[config.mk]
export PLATFORM = ihp-sg13g2
export DESIGN_NAME = ctrl_pipe_flat
export DESIGN_NICKNAME = d
export VERILOG_FILES = /design/src/rtl/ctrl_pipe_pkg.sv /design/src/rtl/ctrl_pipe_if.sv /design/src/rtl/ctrl_pipe_decode.sv /design/src/rtl/ctrl_pipe.sv /design/src/flat_wrapper.sv
export SDC_FILE = /design/constraint.sdc
export NUM_CORES = 1
export LEC_CHECK = 0
export ABC_AREA = 1
export BUFFER_PORTS_ARGS = -buffer_cell sg13g2_buf_2
export CAP_MARGIN = 10
export CORE_MARGIN = 20
export CORE_UTILIZATION = 45
export DETAILED_ROUTE_END_ITERATION = 10
export HOLD_SLACK_MARGIN = 0.05
export PLACE_DENSITY = 0.74
export SETUP_SLACK_MARGIN = 0.15
export SLEW_MARGIN = 25
export SYNTH_ARGS = -nofsm -noshare
export SYNTH_HDL_FRONTEND = slang
export SYNTH_SLANG_ARGS = --single-unit
[constraint.sdc]
create_clock -name clk -period 1.4 [get_ports clk]
set_input_delay 0.14 -clock clk [delete_from_list [all_inputs] [get_ports clk]]
set_output_delay 0.14 -clock clk [all_outputs]
set_load 0.05 [all_outputs]
[src/rtl/ctrl_pipe_pkg.sv]
// Shared encodings for the control pipe: opcodes, mux selects and the
// per-stage control word carried from E down to the last stage.
package ctrl_pipe_pkg;

  localparam logic [5:0] OP_RTYPE = 6'h00;
  localparam logic [5:0] OP_ORI   = 6'h0d;
  localparam logic [5:0] OP_LUI   = 6'h0f;
  localparam logic [5:0] OP_LW    = 6'h23;
  localparam logic [5:0] OP_SW    = 6'h2b;
  localparam logic [5:0] OP_BEQ   = 6'h04;
  localparam logic [5:0] OP_J     = 6'h02;
  localparam logic [5:0] OP_JAL   = 6'h03;

  localparam logic [5:0] FN_ADDU  = 6'h21;
  localparam logic [5:0] FN_SUBU  = 6'h23;
  localparam logic [5:0] FN_JR    = 6'h08;

  localparam logic [4:0] REG_RA   = 5'd31;

  typedef enum logic [1:0] {
    PC_ADD4 = 2'b00,
    PC_NPC  = 2'b01,
    PC_RD1  = 2'b10
  } pc_sel_t;

  typedef enum logic [2:0] {
    NPC_NONE = 3'b000,
    NPC_BEQ  = 3'b001,
    NPC_JAL  = 3'b010,
    NPC_JR   = 3'b011,
    NPC_J    = 3'b100
  } npc_sel_t;

  typedef enum logic [1:0] {
    ALU_ADD = 2'b00,
    ALU_SUB = 2'b01,
    ALU_OR  = 2'b10,
    ALU_LUI = 2'b11
  } alu_op_t;

  // One entry of the stage shift register; all-zero is a bubble.
  typedef struct packed {
    logic       regwr;
    logic [4:0] a3;
    logic       memrd;
    logic       memwr;
    alu_op_t    alu_op;
  } ctrl_word_t;

  typedef struct packed {
    ctrl_word_t cw;
    npc_sel_t   npc_sel;
    logic       ext_op;
    logic       is_beq;
    logic       is_jr;
    logic       is_jmp;
    logic       reads_rs;
    logic       reads_rt;
    logic       illegal;
  } dec_t;

  function automatic logic reads_reg(dec_t d, logic [4:0] rs, logic [4:0] rt,
                                     logic [4:0] a3);
    return (d.reads_rs && rs == a3) || (d.reads_rt && rt == a3);
  endfunction

endpackage

[src/rtl/ctrl_pipe_if.sv]
// D-stage instruction fields in, pipeline control out.
interface ctrl_pipe_if #(parameter int STAGES = 3);
  logic                  d_valid;
  logic [5:0]            op;
  logic [5:0]            func;
  logic [4:0]            rs;
  logic [4:0]            rt;
  logic [4:0]            rd;
  logic                  zero;
  logic                  stall;
  logic                  flush_f;
  logic [1:0]            pc_sel;
  logic [2:0]            npc_sel;
  logic                  ext_op;
  logic [1:0]            alu_op_e;
  logic [STAGES-1:0]     regwr;
  logic [5*STAGES-1:0]   a3;
  logic [STAGES-1:0]     memrd;
  logic [STAGES-1:0]     memwr;
  logic                  illegal;

  modport master (
    output d_valid, op, func, rs, rt, rd, zero,
    input  stall, flush_f, pc_sel, npc_sel, ext_op, alu_op_e,
           regwr, a3, memrd, memwr, illegal
  );

  modport slave (
    input  d_valid, op, func, rs, rt, rd, zero,
    output stall, flush_f, pc_sel, npc_sel, ext_op, alu_op_e,
           regwr, a3, memrd, memwr, illegal
  );
endinterface

[src/rtl/ctrl_pipe_decode.sv]
// Pure combinational op/func decoder; unknown encodings come out as a
// zero control word with the illegal flag set.
module ctrl_decode
  import ctrl_pipe_pkg::*;
(
  input  logic [5:0] op_i,
  input  logic [5:0] func_i,
  input  logic [4:0] rt_i,
  input  logic [4:0] rd_i,
  output dec_t       dec_o
);

  logic [4:0] dst;
  logic       wr;

  always_comb begin
    dec_o = '0;
    dst   = '0;
    wr    = 1'b0;
    case (op_i)
      OP_RTYPE: begin
        case (func_i)
          FN_ADDU: begin
            wr = 1'b1; dst = rd_i;
            dec_o.reads_rs = 1'b1; dec_o.reads_rt = 1'b1;
          end
          FN_SUBU: begin
            wr = 1'b1; dst = rd_i; dec_o.cw.alu_op = ALU_SUB;
            dec_o.reads_rs = 1'b1; dec_o.reads_rt = 1'b1;
          end
          FN_JR: begin
            dec_o.is_jr = 1'b1; dec_o.reads_rs = 1'b1; dec_o.npc_sel = NPC_JR;
          end
          default: dec_o.illegal = 1'b1;
        endcase
      end
      OP_ORI: begin
        wr = 1'b1; dst = rt_i; dec_o.cw.alu_op = ALU_OR; dec_o.reads_rs = 1'b1;
      end
      OP_LUI: begin
        wr = 1'b1; dst = rt_i; dec_o.cw.alu_op = ALU_LUI;
      end
      OP_LW: begin
        wr = 1'b1; dst = rt_i; dec_o.cw.memrd = 1'b1;
        dec_o.ext_op = 1'b1; dec_o.reads_rs = 1'b1;
      end
      OP_SW: begin
        dec_o.cw.memwr = 1'b1; dec_o.ext_op = 1'b1;
        dec_o.reads_rs = 1'b1; dec_o.reads_rt = 1'b1;
      end
      OP_BEQ: begin
        dec_o.is_beq = 1'b1; dec_o.npc_sel = NPC_BEQ; dec_o.cw.alu_op = ALU_SUB;
        dec_o.reads_rs = 1'b1; dec_o.reads_rt = 1'b1;
      end
      OP_J:    begin dec_o.is_jmp = 1'b1; dec_o.npc_sel = NPC_J; end
      OP_JAL:  begin dec_o.is_jmp = 1'b1; dec_o.npc_sel = NPC_JAL; wr = 1'b1; dst = REG_RA; end
      default: dec_o.illegal = 1'b1;
    endcase
    dec_o.cw.a3    = dst;
    dec_o.cw.regwr = wr && (dst != '0);
  end

endmodule

[src/rtl/ctrl_pipe.sv]
// Hazard detection, PC select and the E..last control-word shift register
// around the instruction decoder.
module ctrl_pipe
  import ctrl_pipe_pkg::*;
#(
  parameter int STAGES     = 3,
  parameter int DELAY_SLOT = 1
)(
  input  logic        clk,
  input  logic        rst_n,
  ctrl_pipe_if.slave  bus
);

  dec_t                    dec;
  ctrl_word_t [STAGES-1:0] stg_q, stg_d;
  logic                    illegal_q, illegal_d;
  logic                    live, lu_haz, br_haz, stall;
  pc_sel_t                 pc_sel;
  npc_sel_t                npc_sel;

  ctrl_decode u_dec (
    .op_i   (bus.op),
    .func_i (bus.func),
    .rt_i   (bus.rt),
    .rd_i   (bus.rd),
    .dec_o  (dec)
  );

  // Branches resolve in D, so they also wait on any pending ALU result in E
  // and on a load still in M; other consumers only wait on a load in E.
  always_comb begin
    live    = rst_n && bus.d_valid;
    lu_haz  = stg_q[0].memrd && (stg_q[0].a3 != '0) &&
              reads_reg(dec, bus.rs, bus.rt, stg_q[0].a3);
    br_haz  = (dec.is_beq || dec.is_jr) &&
              ((stg_q[0].regwr && reads_reg(dec, bus.rs, bus.rt, stg_q[0].a3)) ||
               (stg_q[1].memrd && reads_reg(dec, bus.rs, bus.rt, stg_q[1].a3)));
    stall   = live && (lu_haz || br_haz);
    pc_sel  = PC_ADD4;
    npc_sel = NPC_NONE;
    if (live && !stall) begin
      npc_sel = dec.npc_sel;
      if ((dec.is_beq && bus.zero) || dec.is_jmp) pc_sel = PC_NPC;
      else if (dec.is_jr)                         pc_sel = PC_RD1;
    end
  end

  always_comb begin
    stg_d = '0;
    if (live && !stall) stg_d[0] = dec.cw;
    for (int k = 1; k < STAGES; k++) stg_d[k] = stg_q[k-1];
    illegal_d = live && dec.illegal;
  end

  always_ff @(posedge clk or negedge rst_n) begin
    if (!rst_n) begin
      stg_q     <= '0;
      illegal_q <= 1'b0;
    end else begin
      stg_q     <= stg_d;
      illegal_q <= illegal_d;
    end
  end

  assign bus.stall    = stall;
  assign bus.flush_f  = (DELAY_SLOT == 0) && (pc_sel != PC_ADD4);
  assign bus.pc_sel   = pc_sel;
  assign bus.npc_sel  = npc_sel;
  assign bus.ext_op   = live && dec.ext_op;
  assign bus.alu_op_e = stg_q[0].alu_op;
  assign bus.illegal  = illegal_q;

  for (genvar k = 0; k < STAGES; k++) begin : g_out
    assign bus.regwr[k]       = stg_q[k].regwr;
    assign bus.a3[5*k +: 5]   = stg_q[k].a3;
    assign bus.memrd[k]       = stg_q[k].memrd;
    assign bus.memwr[k]       = stg_q[k].memwr;
  end

endmodule

[src/flat_wrapper.sv]
// flat-port wrapper written by rule: the top's interface ports become plain ports
module ctrl_pipe_flat import ctrl_pipe_pkg::*;
#(
  parameter int STAGES     = 3,
  parameter int DELAY_SLOT = 1
)
  (clk, rst_n, bus_d_valid, bus_op, bus_func, bus_rs, bus_rt, bus_rd, bus_zero, bus_stall, bus_flush_f, bus_pc_sel, bus_npc_sel, bus_ext_op, bus_alu_op_e, bus_regwr, bus_a3, bus_memrd, bus_memwr, bus_illegal);
  ctrl_pipe_if #(.STAGES(STAGES)) bus_i ();
  input  logic clk;
  input  logic rst_n;
  input wire logic [$bits(bus_i.d_valid)-1:0] bus_d_valid;
  input wire logic [$bits(bus_i.op)-1:0] bus_op;
  input wire logic [$bits(bus_i.func)-1:0] bus_func;
  input wire logic [$bits(bus_i.rs)-1:0] bus_rs;
  input wire logic [$bits(bus_i.rt)-1:0] bus_rt;
  input wire logic [$bits(bus_i.rd)-1:0] bus_rd;
  input wire logic [$bits(bus_i.zero)-1:0] bus_zero;
  output wire logic [$bits(bus_i.stall)-1:0] bus_stall;
  output wire logic [$bits(bus_i.flush_f)-1:0] bus_flush_f;
  output wire logic [$bits(bus_i.pc_sel)-1:0] bus_pc_sel;
  output wire logic [$bits(bus_i.npc_sel)-1:0] bus_npc_sel;
  output wire logic [$bits(bus_i.ext_op)-1:0] bus_ext_op;
  output wire logic [$bits(bus_i.alu_op_e)-1:0] bus_alu_op_e;
  output wire logic [$bits(bus_i.regwr)-1:0] bus_regwr;
  output wire logic [$bits(bus_i.a3)-1:0] bus_a3;
  output wire logic [$bits(bus_i.memrd)-1:0] bus_memrd;
  output wire logic [$bits(bus_i.memwr)-1:0] bus_memwr;
  output wire logic [$bits(bus_i.illegal)-1:0] bus_illegal;
  assign bus_i.d_valid = bus_d_valid;
  assign bus_i.op = bus_op;
  assign bus_i.func = bus_func;
  assign bus_i.rs = bus_rs;
  assign bus_i.rt = bus_rt;
  assign bus_i.rd = bus_rd;
  assign bus_i.zero = bus_zero;
  assign bus_stall = bus_i.stall;
  assign bus_flush_f = bus_i.flush_f;
  assign bus_pc_sel = bus_i.pc_sel;
  assign bus_npc_sel = bus_i.npc_sel;
  assign bus_ext_op = bus_i.ext_op;
  assign bus_alu_op_e = bus_i.alu_op_e;
  assign bus_regwr = bus_i.regwr;
  assign bus_a3 = bus_i.a3;
  assign bus_memrd = bus_i.memrd;
  assign bus_memwr = bus_i.memwr;
  assign bus_illegal = bus_i.illegal;
  ctrl_pipe #(.STAGES(STAGES), .DELAY_SLOT(DELAY_SLOT)) u_core (.clk(clk), .rst_n(rst_n), .bus(bus_i));
endmodule
## Word level (Yosys, flattened, before mapping)

Index checks and enable logic that the tools add are counted.

- Equal/unequal tests: 14
- Multiplexer cells: 25
- Reduce and logical (&&, ||, !) cells: 35

Operators by type and width:

| cell | number |
|---|---|
| $eq A6 B6 Y1 const B | 4 |
| $eq A5 B5 Y1 | 4 |
| $eq A6 B4 Y1 const B | 3 |
| $logic_and A1 B1 Y1 | 16 |
| $pmux W5 S3 | 1 |
| $eq A6 B2 Y1 const B | 2 |
| $pmux W3 S4 | 1 |
| $mux W1 | 11 |
| $mux W10 | 1 |
| $reduce_bool A5 Y1 | 2 |
| $mux W2 | 4 |
| $pmux W1 S2 | 4 |
| $pmux W2 S4 | 1 |
| $reduce_or A2 Y1 | 4 |
| $reduce_or A4 Y1 | 2 |
| $reduce_or A7 Y1 | 1 |
| $eq A6 B3 Y1 const B | 1 |
| $logic_not A6 Y1 | 1 |
| $logic_or A1 B1 Y1 | 6 |
| $reduce_or A3 Y1 | 2 |
| $mux W5 | 1 |
| $mux W3 | 1 |
| $logic_not A1 Y1 | 1 |

- Register bits after elaboration: 27
- Input port bits: 31
- Output and inout port bits: 35
- Logic and storage cells: 88

## Depth between registers and ports, before layout

Gate-level depths: netlist of run 1.

- Depth after elaboration: 14
- Depth in mapped cells: 13
- Gate-level depth less buffers: 11

## Cells and area by module

From an unflattened synthesis of run 1, not the netlist that was laid out.

- Cell total of the unflattened synthesis: 211
- Area total of the unflattened synthesis: 2970.2 um^2

By module, submodules not included:

| module | instances | cells an instance | area each (um^2) | seq. area each (um^2) |
|---|---|---|---|---|
| ctrl_pipe | 1 | 138 | 2376.9 | 1322.7 |
| ctrl_decode | 1 | 73 | 593.3 | 0.0 |

## Worst setup path after synthesis of run 1

No wires, ideal clock.

- Kind: input to output
- Start point: input port bus_func[3]
- End point: output port bus_npc_sel[0]
- Arrival time: 1090 ps
- Data required time: 1260 ps
- Setup slack: 170 ps
- Stages: 12
- Path buffers: 1
- Path through: inv_1 -> nor2b_1 -> nand2_1 -> nor2_2 -> nor2_1 -> nand2_1 -> nand2_2 -> nand2_2 -> nand2_2 -> nand3_1 -> buf_8 -> nor2b_1

- Longest elaborated chain between the ends: 14
- Elaborated cells between the ends (all ways): 30

RTL lines:

| item | line | text |
|---|---|---|
| from (decl) | flat_wrapper.sv:13 | `input wire logic [$bits(bus_i.func)-1:0] bus_func;` |
| $eq A6 B6 Y1 / $eq A6 B4 Y1 (equally long branches) | ctrl_pipe_decode.sv:22 | `case (func_i)` |
| $reduce_or A3 Y1 (no line) / $reduce_or A2 Y1 (equally long branches) | n/a |  |
| $mux W1 | ctrl_pipe_decode.sv:22 |  |
| $pmux W1 S2 | ctrl_pipe_decode.sv:20 | `case (op_i)` |
| $logic_and A1 B1 Y1 | ctrl_pipe_pkg.sv:64 | `return (d.reads_rs && rs == a3) \|\| (d.reads_rt && rt == a3);` |
| $logic_or A1 B1 Y1 | ctrl_pipe_pkg.sv:64 |  |
| $logic_and A1 B1 Y1 (on tied branches) | ctrl_pipe.sv:36, ctrl_pipe.sv:37 |  |
| $logic_or A1 B1 Y1 | ctrl_pipe.sv:36 | `((stg_q[0].regwr && reads_reg(dec, bus.rs, bus.rt, stg_q[0].a3)) \|\|` |
| $logic_and A1 B1 Y1 | ctrl_pipe.sv:35 | `br_haz = (dec.is_beq \|\| dec.is_jr) &&` |
| $logic_or A1 B1 Y1 | ctrl_pipe.sv:38 | `stall = live && (lu_haz \|\| br_haz);` |
| $logic_and A1 B1 Y1 | ctrl_pipe.sv:38 |  |
| $logic_not A1 Y1 | ctrl_pipe.sv:41 | `if (live && !stall) begin` |
| $logic_and A1 B1 Y1 | ctrl_pipe.sv:41 |  |
| $mux W3 * | ctrl_pipe.sv:41 |  |
| to (decl) | flat_wrapper.sv:21 | `output wire logic [$bits(bus_i.npc_sel)-1:0] bus_npc_sel;` |

Mark *: on every way between the ends. The rest lies on a longest branch, timed or not.

## Final worst setup path of run 1

- Start point: register u_core.stg_q (netlist bit u_core.bus.a3[3])
- End point: output port bus_npc_sel[1]

- Longest elaborated chain between the ends: 11
- Elaborated cells between the ends (all ways): 16

RTL lines:

| item | line | text |
|---|---|---|
| from (decl) | ctrl_pipe.sv:15 | `ctrl_word_t [STAGES-1:0] stg_q, stg_d;` |
| from (signal assigned) | ctrl_pipe.sv:60 | `stg_q <= stg_d;` |
| $eq A5 B5 Y1 | ctrl_pipe_pkg.sv:64 |  |
| $logic_and A1 B1 Y1 | ctrl_pipe_pkg.sv:64 |  |
| $logic_or A1 B1 Y1 | ctrl_pipe_pkg.sv:64 |  |
| $logic_and A1 B1 Y1 | ctrl_pipe.sv:36 |  |
| $logic_or A1 B1 Y1 | ctrl_pipe.sv:36 |  |
| $logic_and A1 B1 Y1 | ctrl_pipe.sv:35 |  |
| $logic_or A1 B1 Y1 * | ctrl_pipe.sv:38 |  |
| $logic_and A1 B1 Y1 * | ctrl_pipe.sv:38 |  |
| $logic_not A1 Y1 * | ctrl_pipe.sv:41 |  |
| $logic_and A1 B1 Y1 * | ctrl_pipe.sv:41 |  |
| $mux W3 * | ctrl_pipe.sv:41 |  |

Marked as above.

==> results of run 1 <==
==> Yosys cell counts (2+ instances only) <==
library cell  number  area [um^2]
nand2_2            3         32.7
nand2_1           31          225
o21ai_1            3         27.2
xor2_1             7          102
buf_1             19          138
a21oi_1            3         27.2
inv_1             18         98.0
nor3_1             2         18.1
nor4_1             2         21.8
nor2b_2           10          127
nor2_1            17          123
nand2b_1           5         45.4
nor2_2             5         54.4
nor2b_1           12          109
dfrbpq_1          27         1320
nand4_1            2         21.8
xnor2_1           12          174
nand3_1           14          127
==> layer usage <==
| layer | track usage | part of all wire | up-vias |
|---|---|---|---|
| Metal3 | 0.0953 | 0.47 | 18 |
| Metal5 | 0 | 0 | - |
| Metal1 | - | - | 751 |
| Metal2 | 0.139 | 0.51 | 529 |
| Metal4 | 0 | 0.019 | 0 |
==> registers in the layout (all words and copies together), names as in the netlist <==
name / flops
u_core.bus.alu_op_e: 2
u_core.bus.regwr: 3
u_core.bus.illegal: 1
u_core.bus.a3: 15
u_core.bus.memwr: 3
u_core.bus.memrd: 3
==> power by group through the flow <==
stage,clock network (mW),logic [mW],registers (mW)
floorplan,0,0.0754,1.07
global placement,0,0.139,1.07
detailed placement,0,0.141,1.07
CTS,0.295,0.145,1.05
global route,0.325,0.160,1.05
finish,0.284,0.146,1.05
==> critical path, stage by stage (launching register included) <==
cell and delay (ns):
dfrbpq_2 0.21, buf_2 0.08, xnor2_1 0.09, nand2_2 0.07, nor3_2 0.08, nand2_1 0.07
nand2_2 0.05, nand2_2 0.05, nand3_1 0.04, buf_4 0.12, nor2b_2 0.05, buf_8 0.09
==> final timing paths <==
kind                                                          to  depth (start not counted)
worst max register to register     u_core.bus.memwr[0]$_DFF_PN0_                         11
min in group clk                   u_core.bus.memwr[2]$_DFF_PN0_                          0
worst min-delay path                 u_core.bus.a3[12]$_DFF_PN0_                          1
max in group asynchronous       u_core.bus.alu_op_e[1]$_DFF_PN0_                          3
worst max-delay path                              bus_npc_sel[1]                         11
worst min register to register     u_core.bus.memwr[2]$_DFF_PN0_                          0
==> through the flow <==
step	hold WS [ns]	cell area (um^2)	instances	worst slack, ns
6_report	0.159	3650	266	0.0679
2_1_floorplan	0.191	2880	196	0.170
5_1_grt	0.153	3650	266	-0.0304
3_3_place_gp	0.194	3390	257	0.0267
3_5_place_dp	0.198	3390	257	-0.0222
4_1_cts	0.157	3610	265	0.0431
==> final cells by class <==
cell class              count  share of cell area
clock buffers               5              0.0199
clock inverters             1             0.00149
tie cells                   1             0.00199
multi-input cells         129               0.354
repair buffers             85               0.228
inverters                  18              0.0269
flip-flops and latches     27               0.367
==> layout by cell type (no fill, tap or decap), types with 6 or more instances in the layout <==
| cell type | count |
|---|---|
| buf_1 | 17 |
| buf_2 | 61 |
| buf_4 | 6 |
| buf_8 | 6 |
| dfrbpq_1 | 18 |
| dfrbpq_2 | 9 |
| inv_1 | 19 |
| nand2_1 | 29 |
| nand3_1 | 14 |
| nor2_1 | 17 |
| nor2b_1 | 7 |
| nor2b_2 | 15 |
| xnor2_1 | 12 |
| xor2_1 | 7 |
==> kinds of logic after synthesis <==
family | synth area share
AO/OA/AOI/OAI | 0.0227
buffers and inverters | 0.106
other | 0.00252
flip-flops | 0.459
AND/OR/NAND/NOR | 0.314
XOR/XNOR | 0.0957
==> timing repair <==
item | 4_1_cts | 5_1_grt
hold endpoints to repair | 0 | 0
gates cloned | 0 | 0
resized for setup | 23 | 9
setup endpoints to repair | 14 | 14
pin swaps | 4 | 8
setup buffers | 2 | 1
==> impl_results.md, run 1 <==
* First-pass GRT wire length at 8830 um
* DIE AREA at 14400 um^2
* Tap cells at 0
* Layout Nets at 298
* Routed wl Metal4 at 113 um
* Initial Utilization at 0.478
* Crit path launch: u_core.bus.a3[3]$_DFF_PN0_
* DRT Pass-1 Iters at 4
* Fmax at 751 MHz
* CP Launch Type: flop
* Dpl hpwl at 4910 um
* Final Cycle Share at 0.951
* Slew headroom at 0.917
* CTS root buffer: buf_4
* Clock sink count at 27
* Setup TNS at 0 ns
* Routed length on Metal2 at 2980 um
* Switching power total at 0.234 mW
* Vias in the first global route at 1378
* Setup-failing EPs final at 0
* Leak at 172 nW
* Total Wirelength at 5820 um
* Number of diodes at 0
* Crit-path max FO at 7
* Via count at 1298
* Final hold vios at 0
* Clock network power share at 0.191
* Routed Antenna Nets at 0
* Combinational share of power at 0.098
* H-tree depth at 2
* Layout Utilization at 0.605
* Clock Latency Late Sink at 0.19 ns
* Core area at 6020 um^2
* Hold_buf cts at 0
* Final worst clock skew at 0.00478 ns
* Yosys warnings at 1
* Max-fanout violation count at 0
* Area occupied by multi-input gates at 1290 um^2
* Clock transition at the registers of the reported paths at 0.05 ns
* Layout area overhead at 26.5%
* Pwr/cell area at 407 nW/um^2
* Share of cells above drive strength 1 at 0.410
* Via density at 4.88
* Die Ht at 120 um
* Sequential power share at 0.711
* Crit end category: primary output
* CTS tree: built
* Sequential fraction of the synthesis area at 0.459
* Internal power at 1.25 mW
* Cells after synthesis at 196
* Metal3 WL at 2720 um
* CP required at 1.26 ns
* Initial antenna violation count at 0
* Final min period at 1.33 ns
* Yosys cell types at 22
* Least-Margin Pin Slew at 0.209 ns
* Switching fraction of total power at 0.158
* Kind of critical path: reg2out
* Critical path arrival at 1.19 ns
* Max cap viols at 0
* Yosys reg bits at 27
* Routed len/inst at 21.9 um
* I/O pins at 66
* Total Power at 1.48 mW
* Longest Clk Path Bufs at 2
* Core Rows at 20
* Worst r2r src: u_core.bus.a3[3]$_DFF_PN0_
* Routability congestion estimate from global placement at 0.542
* VDD IR-drop max at 2.82 mV
* Storage cell area at 1340 um^2
* TritonCTS Buffers at 5
* # fillers at 328
* Final Max Slew Viols at 0
* Mapped Area at 2880 um^2
* # DRC at 0
* R2r setup slk at 0.23 ns
* RSZ-0062 raised after global routing: yes
* Die width at 120 um
* GRT Util Overall at 0.0572
* Initial DRC count at 55
* Status: finished clean
* Worst hold path class: in2async
* Largest net degree at the start of global routing at 9
* Main synth FF type: dfrbpq_1
* GRT Residual Overflow at 0
* # port buffers at 64
* Net count after synthesis at 227
* Avg Cell Area, Syn at 14.7 um^2
No activity file was read; power rests on OpenSTA's default activity.
==> run 2: changes to the inputs <==
--- a/config.mk
+++ b/config.mk
@@ -9,11 +9,12 @@
 export BUFFER_PORTS_ARGS = -buffer_cell sg13g2_buf_2
 export CAP_MARGIN = 10
 export CORE_MARGIN = 20
-export CORE_UTILIZATION = 45
+export CORE_UTILIZATION = 50
 export DETAILED_ROUTE_END_ITERATION = 10
 export HOLD_SLACK_MARGIN = 0.05
-export PLACE_DENSITY = 0.74
+export PLACE_DENSITY = 0.81
 export SETUP_SLACK_MARGIN = 0.15
+export SKIP_CTS_REPAIR_TIMING = 1
 export SLEW_MARGIN = 25
 export SYNTH_ARGS = -nofsm -noshare
 export SYNTH_HDL_FRONTEND = slang
==> run 2 against run 1 <==
  * Critical path type unchanged
  * Via count shrank 0.15%
  * Critical endpoint unchanged
  * Largest cell class unchanged
  * Routed wire length shrank 2.1%
  * Worst hold slack gained 0.049 ns
==> impl_results.md, run 2 (synthesized netlist as in run 1, its figures left out) <==
* Initial Utilization at 0.532 (+0.0540)
* Worst hold path class: reg2reg
* GRT Residual Overflow at 0 (unchanged)
* Largest net degree at the start of global routing at 9 (unchanged)
* Setup-failing EPs final at 0 (unchanged)
* Final Cycle Share at 0.971 (+0.0199)
* Post-route setup slack at 0.0401 ns (-0.0278 ns)
* Crit path launch: u_core.bus.a3[3]$_DFF_PN0_
* CP required at 1.26 ns (about the same)
* Vias in the first global route at 1341 (-2.7%)
* DRT Pass-1 Iters at 4 (unchanged)
* Total Wirelength at 5700 um (-2.1%)
* Crit-path max FO at 8 (+1)
* CTS root buffer: buf_4
* Core Rows at 19 (-5.0%)
* Status: finished clean
* Routed Antenna Nets at 0 (unchanged)
* Fmax at 735 MHz (-2.0%)
* Max-fanout violation count at 0 (unchanged)
* Clock sink count at 27 (unchanged)
* Max reg flops at 15 (unchanged)
* CP Launch Type: flop
* TritonCTS Buffers at 5 (unchanged)
* Core area at 5410 um^2 (-10%)
* DIE AREA at 13400 um^2 (-6.7%)
* I/O pins at 66 (unchanged)
* Least-Margin Pin Slew at 0.226 ns (+0.0177 ns)
* Via density at 4.93 (+0.98%)
* Slew headroom at 0.910 (-0.00706)
* Number of diodes at 0 (unchanged)
* Clock Latency Late Sink at 0.19 ns (about the same)
* Die width at 116 um (-3.4%)
* Initial DRC count at 53 (-3.6%)
* Critical path arrival at 1.22 ns (+0.03 ns)
* # DRC at 0 (unchanged)
* CP delay by family, top: simple AND/OR/NAND/NOR gates
* Most frequent cells in the layout: buf_2, nand2_1, dfrbpq_1
* Final Max Slew Viols at 0 (unchanged)
* CTS tree: built
* Layout Nets at 295 (-1.0%)
* RSZ-0062 raised after global routing: yes
* Max cap viols at 0 (unchanged)
* Final instance area at 3620 um^2 (-0.70%)
* Placed instance area at 3370 um^2 (-0.64%)
* Pwr/cell area at 408 nW/um^2 (+0.18%)
* Routed len/inst at 21.7 um (-0.95%)
* Routability congestion estimate from global placement at 0.564 (+4.1%)
* Crit end category: primary output
* GRT Util Overall at 0.0581 (+0.000926)
* H-tree depth at 2 (unchanged)
* Worst stage delay on the critical path at 0.19 ns (-0.02 ns)
* Commonest non-fill, non-tap cell in the layout: buf_2
* Longest Clk Path Bufs at 2 (unchanged)
* Worst r2r src: u_core.bus.a3[3]$_DFF_PN0_
* Leak at 136 nW (-21%)
* Final min period at 1.36 ns (+0.0278 ns)
* Share of cells above drive strength 1 at 0.392 (-0.0181)
* Via count at 1296 (-0.15%)
* VDD IR-drop max at 11.0 mV (+290%)
* Worst path slowest cell: dfrbpq_2
* Layout area overhead at 25.6%
* Pre-CTS setup slack at -0.0543 ns (-0.0321 ns)
* Tap cells at 0 (unchanged)
* CP bufs+invs at 3 (unchanged)
* Kind of critical path: reg2out
* Die Ht at 116 um (-3.4%)
* First-pass GRT wire length at 8500 um (-3.7%)
* Final worst clock skew at 0.00469 ns (-0.0000811 ns)
* Hold Path Origin: u_core.bus.memwr[0]$_DFF_PN0_
* Final hold vios at 0 (unchanged)
* Worst-path cell chain: buf_1 > xnor2_1 > nand2_1 > nor3_2 > nand2_1 > nand2_2 > nand2_2 > nand3_1 > buf_8 > nor2b_2 > buf_8
* Clock transition at the registers of the reported paths at 0.05 ns (about the same)
* Initial antenna violation count at 0 (unchanged)
* # port buffers at 64 (unchanged)
* Dpl hpwl at 4810 um (-2.1%)
[run 2: per-layer routing]
layer | part of all wire | GRT usage | wire [um]
Metal5 | 0 | 0 | 0
Metal2 | 0.51 | 0.139 | 2910
Metal3 | 0.47 | 0.0986 | 2660
Metal4 | 0.021 | 0 | 120
[run 2: final timing paths]
check                                           endpoint  slack (ns)  depth (start not counted)
min reg2reg                u_core.bus.memwr[1]$_DFF_PN0_        0.21                          0
max reg2reg                u_core.bus.regwr[0]$_DFF_PN0_        0.20                         11
min                        u_core.bus.memwr[1]$_DFF_PN0_        0.21                          0
max                                       bus_npc_sel[1]        0.04                         11
max in group asynchronous     u_core.bus.a3[5]$_DFF_PN0_        0.76                          3
min in group asynchronous  u_core.bus.memwr[1]$_DFF_PN0_        0.34                          2
[run 2: layout make-up]
class / instances / area [um^2]
sequential: 27 / 1330
inverter: 18 / 98.0
tie: 1 / 7.26
multi-input combinational: 129 / 1280
timing repair buffer: 82 / 818
clock buffer: 5 / 72.6
clock inverter: 1 / 5.44
fill: 274 / 1790
[run 2: report_power, final]
group	internal (mW)	switching (mW)
Combinational	0.0647	0.0811
Clock	0.134	0.142
Sequential	1.05	0.00302
Total	1.25	0.226
[run 2: through the flow]
| step | util | setup TNS, ns | hold WS [ns] | std cells | power, mW |
|---|---|---|---|---|---|
| floorplan | - | 0 | 0.191 | 196 | 1.15 |
| finish | 0.669 | 0 | 0.208 | 263 | 1.48 |
| global placement | 0.622 | -0.0960 | 0.194 | 254 | 1.20 |
| CTS | 0.636 | -0.836 | 0.210 | 260 | 1.48 |
| global route | 0.669 | -0.311 | 0.216 | 263 | 1.52 |
| detailed placement | 0.622 | -0.173 | 0.196 | 254 | 1.21 |
[run 2: worst register-to-register path, stage delays in order, from the launching register on]
cell      delay [ns]
dfrbpq_2        0.19
buf_1           0.09
xnor2_1         0.09
nand2_1         0.07
nor3_2          0.09
nand2_1         0.09
nand2_2         0.05
nand2_2         0.05
nand3_1         0.07
buf_8           0.09
buf_2           0.13
nor2b_1         0.06
==> run 3: changes to the inputs <==
--- a/config.mk
+++ b/config.mk
@@ -8,11 +8,13 @@
 export ABC_AREA = 1
 export BUFFER_PORTS_ARGS = -buffer_cell sg13g2_buf_2
 export CAP_MARGIN = 10
+export CELL_PAD_IN_SITES_DETAIL_PLACEMENT = 0
+export CELL_PAD_IN_SITES_GLOBAL_PLACEMENT = 1
 export CORE_MARGIN = 20
-export CORE_UTILIZATION = 50
+export CORE_UTILIZATION = 38
 export DETAILED_ROUTE_END_ITERATION = 10
 export HOLD_SLACK_MARGIN = 0.05
-export PLACE_DENSITY = 0.81
+export PLACE_DENSITY_LB_ADDON = 0.1
 export SETUP_SLACK_MARGIN = 0.15
 export SKIP_CTS_REPAIR_TIMING = 1
 export SLEW_MARGIN = 25
==> run 3 against run 2 <==
  * Register-to-register slack worse by 0.03 ns
  * Via count is 0.31% lower
  * Global-route usage is 0.54 points lower
  * Fmax is 2.7% lower
  * Final area is 0.75% higher
  * Cell count is 1.5% higher
  * Critical path depth stayed put
  * Critical endpoint unchanged
==> impl_results.md, run 3 (synthesized netlist as in run 1, its figures left out) <==
* Final Max Slew Viols at 0 (unchanged)
* GR Util Metal2 at 0.135 (-0.00328)
* Initial antenna violation count at 0 (unchanged)
* RSZ-0062 raised after global routing: yes
* I/O pins at 66 (unchanged)
* Crit-path max FO at 6 (-2)
* FF-to-FF path depth at 12 (+1)
* Max cap viols at 0 (unchanged)
* Leak at 242 nW (+78%)
* CP bufs+invs at 3 (unchanged)
* Least-Margin Pin Slew at 0.224 ns (-0.00209 ns)
* Dpl hpwl at 5190 um (+8.0%)
* CTS tree: built
* Clock Latency Late Sink at 0.19 ns (about the same)
* Final hold vios at 0 (unchanged)
* CP dominant cell by count: nand2_2
* Pwr/cell area at 408 nW/um^2 (about the same)
* Max reg flops at 15 (unchanged)
* # DRC at 0 (unchanged)
* Worst-path cell chain: buf_1 > xnor2_1 > nand4_1 > nor2b_1 > nand2_2 > nand2_2 > nand2_2 > nand3_1 > buf_4 > nor2b_2 > buf_8
* GRT Residual Overflow at 0 (unchanged)
* Metal4 Usage GRT at 0 (unchanged)
* DIE AREA at 16100 um^2 (+20%)
* Core area at 7220 um^2 (+33%)
* Die Ht at 127 um (+9.6%)
* Initial Utilization at 0.399 (-0.134)
* Initial DRC count at 39 (-26%)
* Kind of critical path: reg2out
* TritonCTS Buffers at 5 (unchanged)
* Worst stage delay on the critical path at 0.21 ns (+0.02 ns)
* First-pass GRT wire length at 9180 um (+8.0%)
* Status: finished clean
* GRT Metal3 Usage at 0.0820 (-0.0165)
* Routed Antenna Nets at 0 (unchanged)
* GRT busiest layer: Metal2
* # port buffers at 64 (unchanged)
* VDD IR-drop max at 1.60 mV (-85%)
* WP depth at 11 (unchanged)
* CP delay by family, top: simple AND/OR/NAND/NOR gates
* Number of diodes at 0 (unchanged)
* CP Launch Type: flop
* Via density at 4.84 (-1.8%)
* Largest net degree at the start of global routing at 9 (unchanged)
* Clock transition at the registers of the reported paths at 0.05 ns (about the same)
* Final worst clock skew at 0.00338 ns (-0.00132 ns)
* Share of cells above drive strength 1 at 0.397 (+0.00537)
* Core Rows at 22 (+3)
* Layout area overhead at 26.6%
* Critical path arrival at 1.26 ns (+0.04 ns)
* Finished Layout Cells at 267 (+1.5%)
* Routed len/inst at 22.8 um (+5.4%)
* Fmax at 715 MHz (-2.7%)
* Worst path slowest cell: dfrbpq_2
* Setup-failing EPs final at 0 (unchanged)
* Placed cells at 255 (+0.39%)
* Vias in the first global route at 1398 (+4.3%)
* Crit end category: primary output
* Slew headroom at 0.911 (about the same)
* Clock sink count at 27 (unchanged)
* Die width at 127 um (+9.6%)
* Final min period at 1.40 ns (+0.0383 ns)
* Tap cells at 0 (unchanged)
* CTS root buffer: buf_4
* Layout Nets at 299 (+1.4%)
* Max-fanout violation count at 0 (unchanged)
* Routability congestion estimate from global placement at 0.524 (-7.1%)
* Total Wirelength at 6090 um (+7.0%)
* Most frequent cells in the layout: buf_2, nand2_1, inv_1
* GRT Util Overall at 0.0527 (-0.00544)
* Commonest non-fill, non-tap cell in the layout: buf_2
* Final Cycle Share at 0.999 (+0.0274)
* DRT Pass-1 Iters at 4 (unchanged)
* Total Power at 1.49 mW (+0.68%)
* Worst hold path class: in2async
* Via count at 1292 (-0.31%)
* Longest Clk Path Bufs at 2 (unchanged)
* CP required at 1.26 ns (about the same)
* H-tree depth at 2 (unchanged)
==> run 3: worst reg2reg max path: cells and delay by family, from the launching register on <==
kind                   cells  stage delay, ns
buffers and inverters      4            0.38
AND/OR/NAND/NOR            7            0.46
XOR/XNOR                   1            0.09
flip-flops                 1            0.21
==> run 3: power breakdown <==
| part | switching (mW) | internal [mW] | total (mW) |
|---|---|---|---|
| Combinational | 0.0818 | 0.0657 | 0.148 |
| Clock | 0.150 | 0.134 | 0.284 |
| Sequential | 0.00295 | 1.05 | 1.05 |
| Total | 0.235 | 1.25 | 1.49 |
==> run 3: worst paths after layout <==
| check | start | endpoint | slack [ns] |
|---|---|---|---|
| min | rst_n | u_core.bus.memwr[1]$_DFF_PN0_ | 0.19 |
| max | u_core.bus.a3[3]$_DFF_PN0_ | bus_npc_sel[1] | 0.002 |
| min in group clk | u_core.bus.memwr[0]$_DFF_PN0_ | u_core.bus.memwr[1]$_DFF_PN0_ | 0.21 |
| max reg2reg | u_core.bus.a3[3]$_DFF_PN0_ | u_core.bus.memwr[0]$_DFF_PN0_ | 0.17 |
| max in group asynchronous | rst_n | u_core.bus.memrd[1]$_DFF_PN0_ | 0.70 |
| min reg2reg | u_core.bus.memwr[0]$_DFF_PN0_ | u_core.bus.memwr[1]$_DFF_PN0_ | 0.21 |
==> run 3: cell type report <==
type,count,area [um^2]
clock inverters,1,5.44
fillers,450,3580
tie cells,1,7.26
clock buffers,5,72.6
repair buffers,86,846
multi-input cells,129,1280
flip-flops and latches,27,1340
inverters,18,98.0
==> run 3: routing by layer <==
layer / up-vias / wire length, um
Metal5: - / 0
Metal3: 4 / 2590
Metal2: 535 / 3480
Metal1: 753 / -
Metal4: 0 / 22
==> run 3: per-stage QoR <==
stage	hold WS [ns]	cell area, um^2	TNS (ns)	setup WS, ns	utilization
global placement	0.193	3380	-0.0513	-0.0111	0.468
CTS	0.185	3460	-0.711	-0.155	0.479
global route	0.182	3650	-0.583	-0.117	0.505
detailed placement	0.196	3380	-0.142	-0.0410	0.468
finish	0.186	3650	0	0.00181	0.505
floorplan	0.191	2880	0	0.170	-
